$ cat src/rtl/pixel_write_collector.sv
// Collects clipped drawer pixels into a small FIFO and drains them to the framebuffer port,
// with a full-screen clear sequencer. Optional key-color discard: define TRANSPARENT_COLOR_EN.
module pixel_write_collector #(
  parameter int          SCREEN_W    = 320,
  parameter int          SCREEN_H    = 240,
  parameter int          FIFO_DEPTH  = 8,
  parameter logic [2:0]  CLEAR_COLOR = 3'b000,
  parameter logic [2:0]  TRANSPARENT = 3'b101
) (
  input  logic        iCLOCK_50,
  input  logic        iresetn,
  input  logic [8:0]  ix,
  input  logic [7:0]  iy,
  input  logic [2:0]  icolor,
  input  logic        iwriteEn,
  input  logic        iclearEn,
  input  logic        imemReady,
  output logic [16:0] oaddr,
  output logic [2:0]  odata,
  output logic        owren,
  output logic        ofull,
  output logic        oempty,
  output logic        oclearDone,
  output logic [7:0]  odropCount
);

  localparam int          PTR_W      = $clog2(FIFO_DEPTH);
  localparam logic [8:0]  W_LIM      = 9'(SCREEN_W);
  localparam logic [7:0]  H_LIM      = 8'(SCREEN_H);
  localparam logic [16:0] CLEAR_LAST = 17'(SCREEN_W * SCREEN_H - 1);
  localparam logic [PTR_W:0] DEPTH_L = (PTR_W + 1)'(FIFO_DEPTH);

`ifdef TRANSPARENT_COLOR_EN
  localparam bit KEY_EN = 1'b1;
`else
  localparam bit KEY_EN = 1'b0;
`endif

  typedef enum logic [1:0] {
    ST_idle,
    ST_clear,
    ST_clearDone
  } state_e;

  typedef struct packed {
    logic [16:0] addr;
    logic [2:0]  color;
  } pix_t;

  state_e           state_q, state_d;
  logic [16:0]      clr_cnt_q, clr_cnt_d;
  logic             clr_block_q, clr_block_d;
  logic [16:0]      addr_q, addr_d;
  logic [2:0]       data_q, data_d;
  logic             wren_q, wren_d;
  logic             done_q, done_d;
  logic [7:0]       drop_cnt_q, drop_cnt_d;

  pix_t             fifo_mem_q [FIFO_DEPTH];
  logic [PTR_W-1:0] wr_ptr_q, rd_ptr_q;
  logic [PTR_W:0]   count_q, count_d;
  logic             full_q, empty_q;

  logic             in_bounds, key_hit, candidate;
  logic             push, pop, drop;
  logic [16:0]      y_wide, pix_addr;
  pix_t             head;

  // Shift-add form of y*320; the clip below guarantees the sum stays under 76800.
  always_comb begin
    y_wide   = {9'b0, iy};
    pix_addr = (y_wide << 8) + (y_wide << 6) + {8'b0, ix};
  end

  assign in_bounds = (ix < W_LIM) && (iy < H_LIM);
  assign key_hit   = KEY_EN && (icolor == TRANSPARENT);
  assign candidate = iwriteEn && in_bounds && !key_hit;
  assign head      = fifo_mem_q[rd_ptr_q];

  // A pop in the same cycle frees the slot, so a full FIFO still accepts the push.
  assign push = candidate && (!full_q || pop);
  assign drop = candidate && full_q && !pop;

  always_comb begin
    // NOTE: every combinational output gets a default first so no path can leave it unassigned and infer a latch.
    state_d     = state_q;
    clr_cnt_d   = clr_cnt_q;
    clr_block_d = clr_block_q && iclearEn;
    addr_d      = addr_q;
    data_d      = data_q;
    wren_d      = 1'b0;
    done_d      = 1'b0;
    pop         = 1'b0;

    unique case (state_q)
      ST_idle: begin
        if (iclearEn && !clr_block_q) begin
          state_d     = ST_clear;
          clr_cnt_d   = '0;
          clr_block_d = 1'b1;
        end else if (!empty_q && imemReady) begin
          pop    = 1'b1;
          addr_d = head.addr;
          data_d = head.color;
          wren_d = 1'b1;
        end
      end
      ST_clear: begin
        if (imemReady) begin
          addr_d = clr_cnt_q;
          data_d = CLEAR_COLOR;
          wren_d = 1'b1;
          if (clr_cnt_q == CLEAR_LAST) begin
            state_d = ST_clearDone;
          end else begin
            clr_cnt_d = clr_cnt_q + 17'd1;
          end
        end
      end
      ST_clearDone: begin
        done_d  = 1'b1;
        state_d = ST_idle;
      end
      default: state_d = ST_idle;
    endcase
  end

  always_comb begin
    count_d = count_q;
    unique case ({push, pop})
      2'b10:   count_d = count_q + 1'b1;
      2'b01:   count_d = count_q - 1'b1;
      default: count_d = count_q;
    endcase
  end

  assign drop_cnt_d = (drop && drop_cnt_q != 8'hFF) ? drop_cnt_q + 8'd1 : drop_cnt_q;

  // NOTE: state uses non-blocking assignments so every register samples pre-edge values regardless of block order.
  always_ff @(posedge iCLOCK_50 or negedge iresetn) begin
    if (!iresetn) begin
      state_q     <= ST_idle;
      clr_cnt_q   <= '0;
      clr_block_q <= 1'b0;
      addr_q      <= '0;
      data_q      <= '0;
      wren_q      <= 1'b0;
      done_q      <= 1'b0;
      drop_cnt_q  <= '0;
      wr_ptr_q    <= '0;
      rd_ptr_q    <= '0;
      count_q     <= '0;
      full_q      <= 1'b0;
      empty_q     <= 1'b1;
    end else begin
      state_q     <= state_d;
      clr_cnt_q   <= clr_cnt_d;
      clr_block_q <= clr_block_d;
      addr_q      <= addr_d;
      data_q      <= data_d;
      wren_q      <= wren_d;
      done_q      <= done_d;
      drop_cnt_q  <= drop_cnt_d;
      count_q     <= count_d;
      full_q      <= (count_d == DEPTH_L);
      empty_q     <= (count_d == '0);
      if (push) wr_ptr_q <= wr_ptr_q + 1'b1;
      if (pop)  rd_ptr_q <= rd_ptr_q + 1'b1;
    end
  end

  // NOTE: the storage array is not reset; the pointers and count define which entries are valid.
  always_ff @(posedge iCLOCK_50) begin
    if (push) fifo_mem_q[wr_ptr_q] <= '{addr: pix_addr, color: icolor};
  end

  assign oaddr      = addr_q;
  assign odata      = data_q;
  assign owren      = wren_q;
  assign ofull      = full_q;
  assign oempty     = empty_q;
  assign oclearDone = done_q;
  assign odropCount = drop_cnt_q;

endmodule

$ cat config.mk
export PLATFORM = asap7
export DESIGN_NAME = pixel_write_collector
export DESIGN_NICKNAME = d
export VERILOG_FILES = /design/src/rtl/pixel_write_collector.sv
export SDC_FILE = /design/constraint.sdc
export NUM_CORES = 1
export LEC_CHECK = 0
export BUFFER_PORTS_ARGS = -buffer_cell BUFx2_ASAP7_75t_R
export CAP_MARGIN = 15
export CORE_MARGIN = 0.75
export CORE_UTILIZATION = 56
export CORNER = TC
export CTS_CLUSTER_DIAMETER = 8
export DETAILED_ROUTE_END_ITERATION = 7
export HOLD_SLACK_MARGIN = 10.0
export PLACE_DENSITY_LB_ADDON = 0.25
export SLEW_MARGIN = 20
export SYNTH_ARGS = -nofsm -noshare
export SYNTH_HDL_FRONTEND = slang
export SYNTH_SLANG_ARGS = --single-unit
$ cat constraint.sdc
# times in ps, capacitances in fF
create_clock -name iCLOCK_50 -period 467 [get_ports iCLOCK_50]
set_clock_uncertainty 15 [all_clocks]
set_input_delay 70.05 -clock iCLOCK_50 [delete_from_list [all_inputs] [get_ports iCLOCK_50]]
set_output_delay 70.05 -clock iCLOCK_50 [all_outputs]
set_load 2 [all_outputs]
=== Word-level counts from Yosys, hierarchy flattened ===
Memory sizes are Yosys's and may differ from the RTL's.
Cells that the tools add are included.

* RAM bits: 160
* Input bits: 25
* Register bits: 62
* Memories: 1
* Word-level logic and storage cells: 84
* Output and inout port bits: 32

* Reductions and logical operators: 20
* Mux-type cells: 27
* Order comparisons: 2
* $add $sub $neg: 8
* Equality and inequality tests: 13

{| class="wikitable"
|+ Memories
! memory !! words !! bits a word !! read ports !! clocked after memory_dff !! wr ports !! line !! text
|-
| fifo_mem_q || 8 || 20 || 1 || 0 || 1 || 59 || <nowiki>pix_t fifo_mem_q [FIFO_DEPTH];</nowiki>
|}

{| class="wikitable"
|+ Operators with widths
! kind !! number
|-
| $mux W17 || 6
|-
| $pmux W17 S2 || 2
|-
| $add A16 B14 Y17 || 1
|-
| $add A17 B1 Y17 const B || 1
|-
| $add A17 B9 Y17 || 1
|-
| $eq A17 B17 Y1 const B || 1
|-
| $ne A2 B2 Y1 const B || 6
|-
| $logic_and A1 B1 Y1 || 9
|-
| $lt A9 B9 Y1 const B || 1
|-
| $mux W1 || 9
|-
| $mux W3 || 3
|-
| $add A8 B1 Y8 const B || 1
|-
| $lt A8 B8 Y1 const B || 1
|-
| $ne A8 B8 Y1 const B || 1
|-
| $pmux W4 S2 || 1
|-
| $reduce_and A4 Y1 || 2
|-
| $add A3 B1 Y3 const B || 2
|-
| $mux W2 || 3
|-
| $pmux W3 S2 || 1
|-
| $add A4 B1 Y4 const B || 1
|-
| $eq A2 B1 Y1 const B || 2
|-
| $eq A2 B2 Y1 const B || 2
|-
| $eq A4 B4 Y1 const B || 1
|-
| $logic_not A1 Y1 || 4
|-
| 8 further kinds || 8
|}

=== Longest topological paths before layout ===
* Depth after elaboration: 10
* Depth in mapped cells: 14
* Depth with buffers taken out: 13

=== Worst setup path before layout ===
Ideal clock, no wire load.

* Path kind: in2reg
* Start: in iy[2]
* End: mem fifo_mem_q[2][17] (netlist bit)
* Path slack: -46.2 ps
* Cell stages on the path: 14
* Required time: 446.2 ps
* Data arrival time: 492.4 ps
* Cell sequence: BUFx2 > INVx1 > FAx1 > AO32x1 > AO21x1 > AND2x2 > FAx1 > INVx1 > AND3x1 > OA21x2 > AO21x1 > AO221x1 > BUFx2 > OA21x2

* Longest elaborated chain between the ends: 6
* Elaborated cells between the ends (all ways): 8

{| class="wikitable"
|+ RTL lines
! element !! line !! text
|-
| start, declared || 13 || <nowiki>input logic [7:0] iy,</nowiki>
|-
| branches (longest 6 deep; another with $add A16 B14 Y17) || - ||
|-
| end, declared || 59 ||
|}

Parallel ways; which one is timed is not known.

=== Final worst setup path ===
* Start: reg state_q[1]
* End: mem fifo_mem_q[7][11] (netlist bit)

* Longest elaborated chain between the ends: 6

{| class="wikitable"
|+ RTL lines
! element !! line !! text
|-
| start, declared || 50 || <nowiki>state_e state_q, state_d;</nowiki>
|-
| start signal, assigned || 142 || <nowiki>state_q <= ST_idle;</nowiki>
|-
| start signal, assigned || 156 || <nowiki>state_q <= state_d;</nowiki>
|-
| $logic_not A2 Y1 || 95 || <nowiki>unique case (state_q)</nowiki>
|-
| $mux W1 || 95 ||
|-
| $logic_or A1 B1 Y1 || 81 || <nowiki>assign push = candidate && (!full_q || pop);</nowiki>
|-
| $logic_and A1 B1 Y1 || 81 ||
|-
| $mux W1 || 174 || <nowiki>if (push) fifo_mem_q[wr_ptr_q] <= '{addr: pix_addr, color: icolor};</nowiki>
|-
| $mux W1 (implied by the code) || 174 ||
|}

Every way passes these cells.

==> impl_metrics.yaml <==
run_status:
  outcome: "finished, final reports clean"
drt:
  first_iter_violations: 244
  wl_m4_um: 293
  drc_errors: 0
  dr_total_vias: 11095
  antenna_left: 0
  m3WireLength_um: 1500
  wl_per_cell_um: 2.00
  via_per_inst: 7.28
  routed_wire_length_um: 3050
  m2Wirelength_um: 1200
  drt-pass1-iter-count: 4
placed_design:
  postPlaceCellArea_um2: 171
  routabilityCongestion: 0.565
  placement.io_buffers: 56
  dp_hpwl_um: 2020
pwr:
  power.share.sequential: 0.486
  clock_power_share: 0.194
  power.internal_mw: 1.66
  power.static_leakage_nw: 148
  p_sw_mw: 0.695
  max-vdd-ir-drop_mv: 5.43
  power_density_of_the_placed_cells_nw_per_um2: 13100
  total_power_of_the_final_layout_mw: 2.36
  pwr-share-comb: 0.319
  power_switching_share: 0.295
synth:
  synth_largest_type_area_fraction: 0.285
  yosysTopAreaCell: "DFFHQNx1_ASAP7_75t_R"
  post_synth.cell_area_avg_um2: 0.131
  synth_comb_area_leader: "simple AND/OR/NAND/NOR gates"
  synth_compound_area_frac: 0.214
  async_flop_share: 0.279
  synth_sequential_area_ratio: 0.429
  mappedNetlistArea_um2: 164
  syn_inst: 1252
  synth_simple_gate_area_share: 0.240
  ys_seq_elements: 222
  synth_cell_count_leaders: "NAND2x1_ASAP7_75t_R (186), DFFHQNx1_ASAP7_75t_R (160), INVx1_ASAP7_75t_R (144)"
  synth_most_common_cell: "NAND2x1_ASAP7_75t_R"
  synth-main-ff-cell: "DFFHQNx1_ASAP7_75t_R"
  yosys_warnings: 1
  post_synth_num_cell_types: 40
  yosys.area_share.xor_xnor: 0.0314
  synth_fa_ha_area_frac: 0.00704
  yosys-top-cells-area: "DFFHQNx1_ASAP7_75t_R (29%), DFFASRHQNx1_ASAP7_75t_R (14%), NAND2x1_ASAP7_75t_R (9.9%), OA211x2_ASAP7_75t_R (6.6%), OA21x2_ASAP7_75t_R (6.4%)"
timing:
  actual_transition_at_the_worst_max_transition_pin_ps: 150
  max_freq_mhz: 2470
  finalHoldViolations: 0
  max_slew_margin: 0.532
  grt_setup_unrepaired: "false"
  final-max-slew-violation-count: 0
  post-route-period-util: 0.867
  setup-violations-final: 0
  final_period_minus_worst_setup_slack_ps: 405
floorplanning:
  die_width_um: 18.6
  core_area_um2: 290
  initial_core_util: 0.564
  io-pin-count: 57
  die_h_um: 18.6
  std_cell_rows: 63
  die_area_um2: 346
final_layout:
  area_added_between_synthesis_and_finish_pct: 10.1
  fillers: 1555
  layout.nets: 1412
  layout.cell_area.non_filler_um2: 180
  share_of_final_layout_standard_cells_stronger_than_drive_strength_1: 0.321
  insertedDiodeCount: 0
clock_tree:
  clkSlewWorstSetupHoldPaths_ps: 16
  cts-htree-levels: 1
  tritoncts: "built"
  clkLatencyLatePin_ps: 97
  clock_path_buffers: 3
  total_clock_sinks: 222
  cts_made_buffers: 27
  clock-root-buffer: "BUFx4_ASAP7_75t_R"
critical_path:
  endpoint_type_of_the_worst_setup_path: "flop"
  cp.arrival_ps: 471
  timing.setup.critical_path_class: "flop to flop"
  critical_path_required_ps: 533
  crit_fanout: 10
  critical_path.cell_chain: "AND4x1 -> AOI21x1 -> OR3x2 -> OR3x1 -> BUFx3 -> NAND2x1 -> OA21x2"
  start_kind: "flop"
  crit_path_max_cell_delay_ps: 83
  timing.critical_path.slowest_stage_cell: "DFFASRHQNx1_ASAP7_75t_R"
grt:
  gr-usage-all-layers: 0.106
  gr-total-overflow: 0
  grt_pass1_vias: 9873
  grt_pass1_wl_um: 4820
  grt_start_max_net_pins: 61
hold_path:
  hold_path_class: "input pin to async pin"
job:
  max_cap_violations: 0
final cells by class:
cell class	count	area, um2	share of cell area
Clock buffer	46	6.69	0.0372
Inverter	144	6.36	0.0353
Multi-Input combinational cell	804	80.7	0.448
Sequential cell	222	70.2	0.390
Tap cell	126	3.67	0.0204
Tie cell	62	2.71	0.0151
Timing Repair Buffer	121	9.74	0.0541
registers in the layout, indices dropped and copies added (netlist names):
register and cells:
oclearDone 1, oaddr 17, clr_block_q 1, odropCount 8, rd_ptr_q 3, ofull 1, fifo_mem_q 160, odata 3
owren 1, clr_cnt_q 17, count_q 4, wr_ptr_q 3, oempty 1, state_q 2
power by group through the flow:
stage	clock (mW)	sequential, mW	combinational (mW)
floorplan	0	1.14	0.678
global placement	0	1.16	0.738
detailed placement	0	1.16	0.745
CTS	0.461	1.15	0.753
global route	0.479	1.16	0.792
finish	0.458	1.15	0.752
metal layers:
layer,GRT usage,vias to the layer above,share of wire
M1,-,4357,-
M6,0,0,0
M4,0.0176,62,0.096
M3,0.220,615,0.49
M2,0.261,6061,0.39
M7,0,-,0
M5,0.0163,0,0.018
worst paths after layout:
check	from	end	slack, ps	cells after the start
worst max register to register	state_q[1]$_DFFE_PN0P_	fifo_mem_q[7][11]$_DFFE_PP_	62	7
worst max-delay path	state_q[1]$_DFFE_PN0P_	fifo_mem_q[7][11]$_DFFE_PP_	62	7
min in group iCLOCK_50	iclearEn	clr_block_q$_DFF_PN0_	16	4
worst min register to register	fifo_mem_q[2][9]$_DFFE_PP_	fifo_mem_q[2][9]$_DFFE_PP_	50	2
max in group asynchronous	iresetn	oempty$_DFF_PN1_	354	4
worst min-delay path	iresetn	owren$_DFF_PN0_	12	4
layout by cell type, fill, tap and decap left out, types with 11 or more instances in the layout:
cell and count:
NAND2x1_ASAP7_75t_R 186, DFFHQNx1_ASAP7_75t_R 160, INVx1_ASAP7_75t_R 143, OA21x2_ASAP7_75t_R 102
AO21x1_ASAP7_75t_R 93, OA211x2_ASAP7_75t_R 92, BUFx2_ASAP7_75t_R 92, NOR2x1_ASAP7_75t_R 73
DFFASRHQNx1_ASAP7_75t_R 62, TIEHIx1_ASAP7_75t_R 62, OR3x1_ASAP7_75t_R 53, AND3x1_ASAP7_75t_R 33
BUFx3_ASAP7_75t_R 33, AND2x2_ASAP7_75t_R 32, XNOR2x2_ASAP7_75t_R 25, BUFx8_ASAP7_75t_R 24
OAI21x1_ASAP7_75t_R 22, OR4x1_ASAP7_75t_R 18, OR2x2_ASAP7_75t_R 14, AO221x1_ASAP7_75t_R 11
kinds of logic after synthesis:
| group | after synthesis |
|---|---|
| simple gates | 436 |
| flops | 222 |
| other cells | 1 |
| buf+inv | 225 |
| xor+xnor | 32 |
| compound gates | 330 |
| fa+ha+maj | 6 |
metrics by stage:
stage / utilization / hold WS (ps) / TNS [ps] / setup WS (ps) / cells
2_1_floorplan: - / 28.4 / -215 / -27.1 / 1313
3_3_place_gp: 0.591 / 46.3 / -22.1 / -4.54 / 1453
3_5_place_dp: 0.591 / 49.2 / -68.3 / -10.2 / 1453
4_1_cts: 0.620 / 11.2 / 0 / 62.2 / 1525
5_1_grt: 0.620 / 10.1 / 0 / 51.4 / 1525
6_report: 0.620 / 11.6 / 0 / 62.0 / 1525
worst max-delay path, delay by kind of cell, from the launching register on:
kind                   cells  cell delay, ps
and+or+nand+nor            4             191
DFF                        1              83
buffers and inverters      1              45
AOI/OAI and AO/OA          2              48
repair_timing:
item | 4_1_cts | 5_1_grt
hold buffers | 26 | 0
hold endpoints to repair | 97 | 0
gates resized for setup | 0 | 0
setup buffers | 0 | 0
Note: power is estimated with default switching activity, not from simulation.
